**config.mk**
```make
export PLATFORM = asap7
export DESIGN_NAME = ship_collision_ctrl
export DESIGN_NICKNAME = d
export VERILOG_FILES = /design/src/rtl/ship_collision_ctrl.sv
export SDC_FILE = /design/constraint.sdc
export NUM_CORES = 1
export LEC_CHECK = 0
export ABC_AREA = 1
export CORE_UTILIZATION = 35
export CORNER = BC
export CTS_BUF_LIST = BUFx16f_ASAP7_75t_R
export CTS_CLUSTER_SIZE = 25
export DETAILED_ROUTE_END_ITERATION = 6
export DONT_BUFFER_PORTS = 1
export PLACE_DENSITY = 0.54
export RECOVER_POWER = 25
export SETUP_SLACK_MARGIN = 10.0
export SLEW_MARGIN = 20
export SYNTH_ARGS = -nofsm -noshare
export SYNTH_HDL_FRONTEND = slang
export SYNTH_SLANG_ARGS = --single-unit
```
**constraint.sdc**
```tcl
# times in ps, capacitances in fF
create_clock -name clk -period 180 [get_ports clk]
set_input_delay 36 -clock clk [delete_from_list [all_inputs] [get_ports clk]]
set_output_delay 36 -clock clk [all_outputs]
set_load 1 [all_outputs]
```
**src/rtl/ship_collision_ctrl.sv**
```systemverilog
// Ship collision arbiter: per-frame overlap counting, hit decision at start of frame,
// ship life-cycle FSM. Optional macro SHIP_INVULN_BLINK_EN blinks the ship while invulnerable.
//
// state     | meaning
// ----------+-------------------------------------------------------------
// ALIVE     | ship in play, overlaps evaluated at each start_of_frame
// EXPLODING | hit taken, ship hidden for EXPLODE_FRAMES frames
// INVULN    | ship shown (or blinking), cannot be hit for INVULN_FRAMES frames
// GAME_OVER | no lives left, waiting for new_game

module ship_collision_ctrl #(
   parameter int unsigned LIVES          = 3,
   parameter int unsigned MIN_OVERLAP    = 2,
   parameter int unsigned EXPLODE_FRAMES = 60,
   parameter int unsigned INVULN_FRAMES  = 120
) (
   input  logic       clk,
   input  logic       reset,
   input  logic       start_of_frame,
   input  logic       ship_draw,
   input  logic       hazard_draw,
   input  logic       new_game,
   output logic       collision,
   output logic       ship_visible,
   output logic [3:0] lives,
   output logic       game_over,
   output logic [1:0] state
);

   typedef enum logic [1:0] {
      ALIVE     = 2'd0,
      EXPLODING = 2'd1,
      INVULN    = 2'd2,
      GAME_OVER = 2'd3
   } state_t;

   localparam logic [7:0] MIN_OVL_C  = 8'(MIN_OVERLAP);
   localparam logic [7:0] EXPL_LAST  = 8'(EXPLODE_FRAMES - 1);
   localparam logic [7:0] INVL_LAST  = 8'(INVULN_FRAMES - 1);
   localparam logic [3:0] LIVES_C    = 4'(LIVES);

   state_t     state_q, state_d;
   logic [3:0] lives_q, lives_d;
   logic [7:0] ovl_cnt_q, ovl_cnt_d;
   logic [7:0] frm_cnt_q, frm_cnt_d;
   logic       collision_q, collision_d;
   logic       ship_visible_q, ship_visible_d;
   logic       game_over_q, game_over_d;

   logic       overlap;
   logic       hit;

   assign overlap = ship_draw & hazard_draw;
   assign hit     = start_of_frame && (state_q == ALIVE) && (ovl_cnt_q >= MIN_OVL_C);

   // The start_of_frame pixel belongs to the new frame, so it seeds the counter.
   always_comb begin
      ovl_cnt_d = ovl_cnt_q;
      if (start_of_frame) begin
         ovl_cnt_d = overlap ? 8'd1 : 8'd0;
      end else if (overlap && (ovl_cnt_q != 8'hFF)) begin
         ovl_cnt_d = ovl_cnt_q + 8'd1;
      end
   end

   always_comb begin
      state_d     = state_q;
      lives_d     = lives_q;
      collision_d = 1'b0;
      case (state_q)
         ALIVE: begin
            if (hit) begin
               collision_d = 1'b1;
               if (lives_q > 4'd1) begin
                  lives_d = lives_q - 4'd1;
                  state_d = EXPLODING;
               end else begin
                  lives_d = 4'd0;
                  state_d = GAME_OVER;
               end
            end
         end
         EXPLODING: begin
            if (start_of_frame && (frm_cnt_q == EXPL_LAST)) begin
               state_d = INVULN;
            end
         end
         INVULN: begin
            if (start_of_frame && (frm_cnt_q == INVL_LAST)) begin
               state_d = ALIVE;
            end
         end
         GAME_OVER: begin
            if (new_game) begin
               lives_d = LIVES_C;
               state_d = INVULN;
            end
         end
         default: state_d = INVULN;
      endcase
   end

   always_comb begin
      frm_cnt_d = frm_cnt_q;
      if (state_d != state_q) begin
         frm_cnt_d = 8'd0;
      end else if (start_of_frame && ((state_q == EXPLODING) || (state_q == INVULN))) begin
         frm_cnt_d = frm_cnt_q + 8'd1;
      end
   end

   // Visibility is registered from next-state values so it changes with state.
   always_comb begin
      ship_visible_d = 1'b0;
      game_over_d    = (state_d == GAME_OVER);
      case (state_d)
         ALIVE:   ship_visible_d = 1'b1;
`ifdef SHIP_INVULN_BLINK_EN
         INVULN:  ship_visible_d = ~frm_cnt_d[2];
`else
         INVULN:  ship_visible_d = 1'b1;
`endif
         default: ship_visible_d = 1'b0;
      endcase
   end

   always_ff @(posedge clk or posedge reset) begin
      if (reset) begin
         state_q        <= INVULN;
         lives_q        <= LIVES_C;
         ovl_cnt_q      <= 8'd0;
         frm_cnt_q      <= 8'd0;
         collision_q    <= 1'b0;
         ship_visible_q <= 1'b1;
         game_over_q    <= 1'b0;
      end else begin
         state_q        <= state_d;
         lives_q        <= lives_d;
         ovl_cnt_q      <= ovl_cnt_d;
         frm_cnt_q      <= frm_cnt_d;
         collision_q    <= collision_d;
         ship_visible_q <= ship_visible_d;
         game_over_q    <= game_over_d;
      end
   end

   assign collision    = collision_q;
   assign ship_visible = ship_visible_q;
   assign lives        = lives_q;
   assign game_over    = game_over_q;
   assign state        = state_q;

endmodule

```
After elaboration in Yosys (flattened, before gate mapping)
Index checks and enable logic that the tools add are counted.

Add/subtract/negate cells: 3. Bitwise operators: 1. Multiplexer cells: 18. Reduce and logical (&&, ||, !) cells: 14. Magnitude comparators: 2. Eq/ne operators: 11.

Operators by type and width (number): two-way mux 8 bit (4); adder 8 x 1 -> 8 bit, second input constant (2); two-way mux 4 bit (3); two-way mux 2 bit (5); equality test 2 bit, second input constant (4); equality test 8 x 6 -> 1 bit, second input constant (1); equality test 8 x 7 -> 1 bit, second input constant (1); >= comparator 8 x 2 -> 1 bit, second input constant (1); != test 8 bit, second input constant (1); case mux 2 bit (4 select lines) (1); case mux 4 bit (2 select lines) (1); logical AND 1 bit (6); nonzero test 2 bit (3); > comparator 4 x 1 -> 1 bit, second input constant (1); zero test 2 bit (2); two-way mux 1 bit (4); != test 2 bit, second input constant (2); subtractor 4 x 1 -> 4 bit, second input constant (1); AND reduction 3 bit (1); equality test 2 x 1 -> 1 bit, second input constant (1); != test 2 bit (1); OR reduction 2 bit (1); AND 1 bit (1); logical OR 1 bit (1).

Output and inout port bits: 9. Logic and storage cells: 56. Flip-flop bits (word level): 25.

Logic depth before layout (Yosys ltp)
Gate-level depths: netlist (run 1).

Word-level depth: 8. Depth in mapped cells: 8. Depth with buffers taken out: 7.

Worst setup path after synthesis (run 1)
OpenSTA, ideal clock, no wires.

Kind: register to register. From: register state_q[1], in the netlist state[1]. To: register frm_cnt_q[0]. Path slack: -13.7 ps. Library setup time: 15.5 ps. Data required time: 164.5 ps. Arrival: 178.1 ps. Stages on the path, launching flop included: 8. Cell sequence: DFFASRHQNx1 -> AND2x4 -> NAND2x2 -> AOI21x1 -> NOR2x2 -> NAND2x2 -> OAI21x1 -> NOR3x1.

Cells in the longest elaborated chain, start to end: 7.

Ends and longest elaborated chain: start, declared (line 42) `state_t state_q, state_d;`; start signal, assigned (line 137) `state_q <= state_d;`; zero test 2 bit (line 54, 70); logical AND 1 bit (2 in a row) (line 54) `assign hit = start_of_frame && (state_q == ALIVE) && (ovl_cnt_q >= MIN_OVL_C);`; two-way mux 2 bit (line 72) `if (hit) begin`; case mux 2 bit (4 select lines) * (line 70) `case (state_q)`; named net state_d[0] (line 42); != test 2 bit * (line 105) `if (state_d != state_q) begin`; two-way mux 8 bit or nonzero test 2 bit (tied branches); end signal, assigned (line 140) `frm_cnt_q <= frm_cnt_d;`; end, declared (line 45) `logic [7:0] frm_cnt_q, frm_cnt_d;`.

The timed path passes the listed nets; every way through them passes the cells marked *. A chain may end at the register's enable or synchronous reset.

Worst setup path in the final report (run 1)
From: register state_q[0], in the netlist state[0]. To: register frm_cnt_q[4].

Cells in the longest elaborated chain, start to end: 7.

Ends and longest elaborated chain (line): zero test 2 bit (54, 70); logical AND 1 bit (2 in a row) (54); two-way mux 2 bit (72); case mux 2 bit (4 select lines) (70); != test 2 bit (105); two-way mux 8 bit or nonzero test 2 bit (tied branches).

Several ways; a longest one is shown, not always the timed one.

==> metrics, run 1 <==
Cell Area, Synth 23.7 um2; Arrival @ worst endpoint 198 ps; Yosys top cell by area DFFASRHQNx1; CTS Root Cell BUFx16f; pwr/cell area 25900 nW/um2; status complete, but fails checks; worst skew pair latency 30 ps; minimum clock period 182 ps; failing checks negative setup slack; critical-path cell list BUFx3 -> INVx2 -> NOR2x1 -> NAND3x1 -> OAI21x1 -> NAND2x1 -> NOR3x2 -> NOR3x1; Worst path top cell family by delay simple AND/OR/NAND/NOR gates; share of cells above drive strength 1 0.326; Max Cap Viol 0; Slowest-stage cell, CP DFFASRHQNx1; total congestion overflow 0; pin count of the biggest net entering global routing 15; Final WS setup -1.65 ps; vias 1643; routed wl M3 227 um; Worst Setup Start Kind register; initial DRC count 5; CTS tree done; dpl hpwl 340 um; TritonRoute pass-1 iters 2; routed length on M2 167 um; height of the chip 10.2 um; M4 wire len 31 um; drt total wl 434 um; port buffer count 0; f_max 5510 MHz; Cells after Synth 169; Core Region 66.0 um2; CP bufs+invs 2; CP Launch Point state[0]$_DFF_PP0_; unique cell type count in the Yosys netlist 23; instance count on the critical path 8; worst setup path end frm_cnt_q[4]$_DFFE_PP0P_; post-route setup TNS -8.47 ps; reg2reg setup slack -2 ps; FFs w/ async S/R, synth 1.00; DP Worst Slack -7.69 ps; Residual DRC 0; Via-to-Cell Ratio 5.49; maximum VDD drop 7.71 mV; Setup CP Type register to register; routed len/inst 1.45 um; Row Count 30; # fillers 351; FF+latch area 9.48 um2; Top FF cell, synth DFFASRHQNx1; total power 827 uW; Hold WC Path Type input pin to register; first-pass GRT wire length 739 um; Slew headroom 0.694; hold_ws 8.01 ps; Die W 10.2 um; clock buffer depth 2; multi-input logic area 12.9 um2; top cells by area, synth DFFASRHQNx1, NOR3x1, OAI21x1; clk sink count 25; Num CTS Buffers 3; R2R cell count 8; die area 105 um2; GR Util All Layers 0.0564; RSZ-0062 raised after global routing yes; Setup Viol. Count Final 7; Worst-path clk slew 10 ps; Final Hold Vio Count 0; Synth top cells by count INVx1, DFFASRHQNx1, NOR2x1; Slew Viols, Final 0; number of global-route vias before repair 1603; antenna cells 0; count leader, synth INVx1; Initial Util 0.359; crit-path max FO 8; Yosys Warn Count 1; io pins 15; Slew @ Worst Pin 97.8 ps; H-tree level count 1; Yosys reg bits 25; max incr delay on CP 49 ps; Final Net Count 246; Worst EP required 197 ps; top-area cell type share of the netlist area 0.400; clk_skew 1.99 ps; post-route core utilization 0.483; sequential share of the synthesized area 0.400; final worst-path cycle share 1.01; worst r2r dst frm_cnt_q[4]$_DFFE_PP0P_; Worst Setup End Kind register; Synth Area per Inst 0.140 um2; Detail Route Antenna Nets 0; Area Growth Syn to Fin 34.5%; LEAKAGE 0.0177 uW; RePlAce Congestion 0.502; R2R Path Start state[0]$_DFF_PP0_
-- worst reg2reg max path, stage by stage (launching register included) --
cell and delay, ps:
DFFASRHQNx1 49, BUFx3 20, INVx2 7, NOR2x1 9, NAND3x1 12, OAI21x1 10
NAND2x1 18, NOR3x2 27, NOR3x1 17
-- logic make-up after synthesis --
| family | Yosys count | share of synthesized area |
|---|---|---|
| AOI/OAI and AO/OA | 34 | 0.162 |
| DFF | 25 | 0.400 |
| other | 1 | 0.00184 |
| and+or+nand+nor | 68 | 0.334 |
| buffers and inverters | 36 | 0.0695 |
| xor gates and xnor gates | 5 | 0.0338 |
-- where the power goes --
| part | switching, uW | internal (uW) |
|---|---|---|
| sequential | 29.1 | 189 |
| combinational | 199 | 171 |
| clock | 83.8 | 154 |
-- flip-flops by register name, summed over array words and instances (netlist names) --
register / flops
ship_visible: 1
game_over: 1
collision: 1
ovl_cnt_q: 8
lives: 4
state: 2
frm_cnt_q: 8
-- how the worst min path moves through the flow --
stage,startpoint,endpoint,slack (ps),cells past startpoint
global placement,start_of_frame,ovl_cnt_q[7]$_DFFE_PP0P_,31,1
finish,start_of_frame,ovl_cnt_q[0]$_DFFE_PP0P_,8,2
global route,start_of_frame,ovl_cnt_q[0]$_DFFE_PP0P_,8,2
detailed placement,start_of_frame,ovl_cnt_q[7]$_DFFE_PP0P_,31,1
floorplan,lives[0]$_DFFE_PP1P_,lives[0]$_DFFE_PP1P_,42,1
CTS,start_of_frame,ovl_cnt_q[0]$_DFFE_PP0P_,8,2
-- stage by stage --
stage	cell area (um2)	cells
after floorplan	24.9	193
after global placement	29.3	282
after detailed placement	29.3	282
after CTS	31.3	293
after global routing	31.9	299
final	31.9	299
-- repair_timing --
action | CTS | global route
setup endpoints to repair | 20 | 20
gates cloned | 0 | 0
hold endpoints to repair | 1 | 0
pin swaps | 11 | 17
setup buffers | 6 | 6
hold buffers | 1 | 0
resized for setup | 6 | 1
-- final cells by class --
type,count,area share
multi-input cells,107,0.406
repair buffers,44,0.127
clock buffers,3,0.0302
well taps,60,0.0548
tie cells,25,0.0343
flip-flops and latches,25,0.297
inverters,34,0.0489
clock inverters,1,0.00183
-- cell usage in the layout (no fill, tap or decap), types with 5 or more instances in the layout --
cell	netlist	routed
DFFASRHQNx1	25	25
OAI21x1	15	15
AND2x2	5	5
NAND2x1	14	13
INVx1	33	29
TIEHIx1	1	25
BUFx3	0	39
INVx2	1	6
NAND3x1	8	7
AOI21x1	11	11
NOR2x1	18	17
NOR3x1	13	12
-- routing by layer --
metal | global-route usage | part of all wire | vias to the layer above
M2 | 0.122 | 0.38 | 931
M4 | 0.0172 | 0.071 | 9
M3 | 0.120 | 0.52 | 60
M6 | 0 | 0 | 0
M5 | 0.0142 | 0.018 | 0
M1 | - | - | 643
M7 | 0 | 0 | -
Power figures use the tool's default switching activity.
==> run 2, diff against run 1 <==
PLACE_DENSITY = 0.52   (was 0.54)
clock period = 190 ps   (was 180 ps; I/O delays follow)
==> run 2 against run 1 <==
  * The run now ends clean
  * Combinational power down 10%
  * Cell count decreased by 3.7%
  * Via count down 6.0%
  * Hold slack worse by 6.0 ps
  * Largest cell class unchanged
==> metrics, run 2 (synthesized netlist as in run 1, its figures left out) <==
Slew headroom 0.697; most frequent cells in the layout INVx1, BUFx3, DFFASRHQNx1, TIEHIx1; RSZ-0062 raised after global routing yes; Placement Cell Area 28.1 um2; routed len/inst 1.43 um; final worst-path cycle share 0.961; critical-path cell list AND2x4 -> NAND2x2 -> AOI21x1 -> BUFx6f -> NOR2x2 -> NAND2x2 -> OAI21x1 -> BUFx6f -> NOR3x1; Worst-path clk slew 9 ps; total power 760 uW; Final Cell Area 31.3 um2; Worst Setup Start Kind register; DP Worst Slack 1.08 ps; pin count of the biggest net entering global routing 15; clock share of power 0.287; minimum clock period 183 ps; Final Net Count 235; share of cells above drive strength 1 0.298; antenna cells 0; worst skew pair latency 30 ps; crit-path max FO 8; commonest non-fill, non-tap cell in the layout INVx1; LEAKAGE 0.0165 uW; min-delay src start_of_frame; Max Cap Viol 0; Sw Ratio 0.380; Worst Setup End Kind register; Area Growth Syn to Fin 31.8%; Arrival @ worst endpoint 197 ps; Worst path top cell family by delay simple AND/OR/NAND/NOR gates; Detail Route Antenna Nets 0; # fillers 342; CTS Root Cell BUFx16f; drt total wl 412 um; Hold WC Path Type input pin to register; dpl hpwl 321 um; maximum VDD drop 7.92 mV; Via-to-Cell Ratio 5.36; Die W 10.2 um; Row Count 30; pwr/cell area 24300 nW/um2; CTS tree done; H-tree level count 1; CP Launch Point state[0]$_DFF_PP0_; number of global-route vias before repair 1524; Initial Util 0.359; Residual DRC 0; Slowest-stage cell, CP DFFASRHQNx1; initial DRC count 38; WHS Path Cells 1; RePlAce Congestion 0.550; io pins 15; Num CTS Buffers 3; Setup CP Type register to register; instance count on the critical path 9; Final WS setup 7.50 ps; total congestion overflow 0; R2R cell count 9; Final Hold Vio Count 0; die area 105 um2; Slew Viols, Final 0; first-pass GRT wire length 696 um; Psw 289 uW; status complete, no violations; Setup Viol. Count Final 0; R2R Path Start state[0]$_DFF_PP0_; f_max 5480 MHz; Worst EP required 205 ps; port buffer count 0; Core Region 66.0 um2; hold_ws 2.01 ps; clock buffer depth 2; vias 1544; TritonRoute pass-1 iters 3; CP bufs+invs 2; Slew @ Worst Pin 96.9 ps; max incr delay on CP 51 ps; GR Util All Layers 0.0526; clk_skew 2.08 ps; Internal 471 uW; clk sink count 25; height of the chip 10.2 um; Combinational Power Share 0.438; Sequential Power Share 0.274
run 2: cell types whose count changed in the layout (fill, tap and decap cells not counted), sizes merged:
cell,before,now
BUF,47,36
run 2: power by group through the flow:
| stage | logic, uW | clock network (uW) | registers, uW |
|---|---|---|---|
| after floorplan | 218 | 0 | 215 |
| after detailed placement | 279 | 0 | 212 |
| final | 333 | 218 | 208 |
| after global placement | 278 | 0 | 211 |
| after CTS | 309 | 223 | 211 |
| after global routing | 349 | 226 | 210 |
run 2: final timing paths:
check	endpoint	slack, ps
setup / recovery	frm_cnt_q[5]$_DFFE_PP0P_	7
hold / removal	ovl_cnt_q[7]$_DFFE_PP0P_	2
setup reg to reg	frm_cnt_q[5]$_DFFE_PP0P_	7
hold reg to reg	lives[0]$_DFFE_PP1P_	44
max in group asynchronous	frm_cnt_q[1]$_DFFE_PP0P_	117
min in group asynchronous	collision$_DFF_PP0_	16
run 2: what timing repair did:
action / CTS / global route
endpoints found under the setup margin: 19 / 17
endpoints found under the hold margin: 0 / 0
setup buffers: 10 / 4
pin swaps: 15 / 17
hold buffers: 0 / 0
resized for setup: 6 / 6
run 2: final cells by class:
| class | instances | area [um2] | area share |
|---|---|---|---|
| multi-input combinational | 107 | 13.1 | 0.420 |
| sequential | 25 | 9.48 | 0.303 |
| timing repair buffer | 33 | 3.24 | 0.103 |
| tap | 60 | 1.75 | 0.0559 |
| inverter | 34 | 1.59 | 0.0508 |
| tie | 25 | 1.09 | 0.0350 |
| clock buffer | 3 | 0.962 | 0.0308 |
| clock inverter | 1 | 0.0437 | 0.00140 |
run 2: worst reg2reg max path: stages, from the launching register on:
cell	delay (ps)
DFFASRHQNx1	51
AND2x4	21
NAND2x2	7
AOI21x1	15
BUFx6f	17
NOR2x2	8
NAND2x2	9
OAI21x1	9
BUFx6f	17
NOR3x1	14
run 2: per-layer routing:
layer | wire [um] | vias to the layer above | track usage
M2 | 163 | 872 | 0.117
M6 | 0 | 0 | 0
M7 | 0 | - | 0
M3 | 209 | 45 | 0.109
M5 | 7 | 0 | 0.0121
M1 | - | 619 | -
M4 | 31 | 8 | 0.0168
run 2: metrics by stage:
stage          setup TNS (ps)   util  instances
6_report                    0  0.474        288
5_1_grt                     0  0.474        288
4_1_cts                     0  0.463        284
3_5_place_dp                0  0.425        270
3_3_place_gp                0  0.425        270
2_1_floorplan           -22.2      -        193
==> run 3, diff against run 2 <==
clock period = 180 ps   (was 190 ps; I/O delays follow)
==> run 3 against run 2 <==
  * Maximum frequency is essentially flat
  * Clock skew shrank 0.45 ps
  * Die area is the same
  * Design area grew 2.2%
  * First-iteration DRC count shrank 26%
  * Sequential power grew 4%
  * The run now ends with negative setup slack unresolved
  * Via count grew 3.6%
==> metrics, run 3 (synthesized netlist as in run 1, its figures left out) <==
FF+latch area 9.48 um2; LEAKAGE 0.0178 uW; max incr delay on CP 49 ps; Via-to-Cell Ratio 5.35; crit-path max FO 8; CP bufs+invs 4; dpl hpwl 330 um; Area Growth Syn to Fin 34.8%; Num CTS Buffers 3; Setup Viol. Count Final 8; first-pass GRT wire length 722 um; RePlAce Congestion 0.550; Worst path top cell family by delay buffers and inverters; port buffer count 0; Final Hold Vio Count 0; final worst-path cycle share 1.01; share of cells above drive strength 1 0.326; f_max 5480 MHz; Post-Place Cells 283; routed len/inst 1.39 um; Slew @ Worst Pin 80.4 ps; clk sink count 25; commonest non-fill, non-tap cell in the layout BUFx3; DP Worst Slack -4.96 ps; antenna cells 0; Arrival @ worst endpoint 197 ps; pwr/cell area 25600 nW/um2; drt total wl 417 um; Slowest-stage cell, CP DFFASRHQNx1; minimum clock period 183 ps; Worst Setup End Kind register; Core Region 66.0 um2; initial DRC count 28; Row Count 30; Hold WC Path Type input pin to register; Worst Setup Start Kind register; Setup CP Type register to register; pin count of the biggest net entering global routing 16; worst skew pair latency 29 ps; Slew Viols, Final 0; number of global-route vias before repair 1654; fin cells 299; Worst EP required 195 ps; most frequent cells in the layout BUFx3, INVx1, DFFASRHQNx1, TIEHIx1, NOR2x1; Final WS setup -2.58 ps; maximum VDD drop 9.03 mV; cell mode on critical path BUFx3; Residual DRC 0; failing checks negative setup slack; clk_skew 1.62 ps; height of the chip 10.2 um; Initial Util 0.359; CTS tree done; post-route core utilization 0.484; vias 1599; # fillers 364; critical-path cell list BUFx3 -> BUFx3 -> NOR2x1 -> BUFx3 -> OAI21x1 -> NAND2x2 -> OAI21x1 -> BUFx6f -> NOR3x1; H-tree level count 1; Final Net Count 246; TritonRoute pass-1 iters 2; status complete, but fails checks; Slew headroom 0.749; io pins 15; Die W 10.2 um; CTS Root Cell BUFx16f; die area 105 um2; multi-input logic area 13.0 um2; Worst-path clk slew 9 ps; GR Util All Layers 0.0541; RSZ-0062 raised after global routing yes; hold_ws 9.81 ps; Max Cap Viol 0; clock buffer depth 2; total congestion overflow 0; Detail Route Antenna Nets 0
==> run 3: cell types whose count changed in the layout (fill, tap and decap cells not counted), sizes merged <==
cell	change
BUF	+11
==> run 3: worst reg2reg max path, delay by kind of cell, from the launching register on <==
family / cells / stage delay, ps
buffers and inverters: 4 / 66
AO/OA/AOI/OAI: 2 / 19
AND/OR/NAND/NOR: 3 / 35
flip-flops: 1 / 49
==> run 3: stage by stage <==
| stage | cell area [um2] | total power (uW) | TNS [ps] |
|---|---|---|---|
| 2_1_floorplan | 24.9 | 458 | -108 |
| 3_3_place_gp | 29.3 | 547 | -13.2 |
| 3_5_place_dp | 29.3 | 550 | -30.6 |
| 4_1_cts | 31.7 | 815 | -15.2 |
| 5_1_grt | 32.0 | 848 | -82.0 |
| 6_report | 32.0 | 820 | -13.8 |
==> run 3: path summary, 6_finish.rpt <==
path | to | cells past startpoint | startpoint | slack, ps
setup / recovery | frm_cnt_q[4]$_DFFE_PP0P_ | 9 | state[0]$_DFF_PP0_ | -3
hold / removal | ovl_cnt_q[0]$_DFFE_PP0P_ | 2 | start_of_frame | 10
setup reg to reg | frm_cnt_q[4]$_DFFE_PP0P_ | 9 | state[0]$_DFF_PP0_ | -3
hold reg to reg | lives[0]$_DFFE_PP1P_ | 1 | lives[0]$_DFFE_PP1P_ | 45
max in group asynchronous | frm_cnt_q[2]$_DFFE_PP0P_ | 2 | reset | 112
min in group asynchronous | ovl_cnt_q[3]$_DFFE_PP0P_ | 1 | reset | 11
==> run 3: timing repair <==
item	CTS	global route
pin swaps	18	16
endpoints found under the hold margin	1	0
endpoints found under the setup margin	20	19
gates cloned	0	0
gates resized for setup	8	1
setup buffers	9	3
hold buffers	1	0
==> run 3: area by class of cell <==
type,count,area share
repair buffers,44,0.127
tie cells,25,0.0342
clock inverters,1,0.00137
clock buffers,3,0.0301
inverters,34,0.0492
multi-input cells,107,0.407
well taps,60,0.0547
flip-flops and latches,25,0.296
==> run 3: layer usage <==
metal,global-route usage,wire (um),up-vias
M1,-,-,642
M2,0.119,165,899
M3,0.115,216,50
M4,0.0148,28,8
M5,0.0125,6,0
M6,0,0,0
M7,0,0,-
==> run 3: power breakdown <==
part	switching [uW]	internal (uW)	leakage, uW	total, uW
registers	27.4	189	0.00262	217
logic	199	171	0.0141	370
clock network	79.2	154	0.000995	233
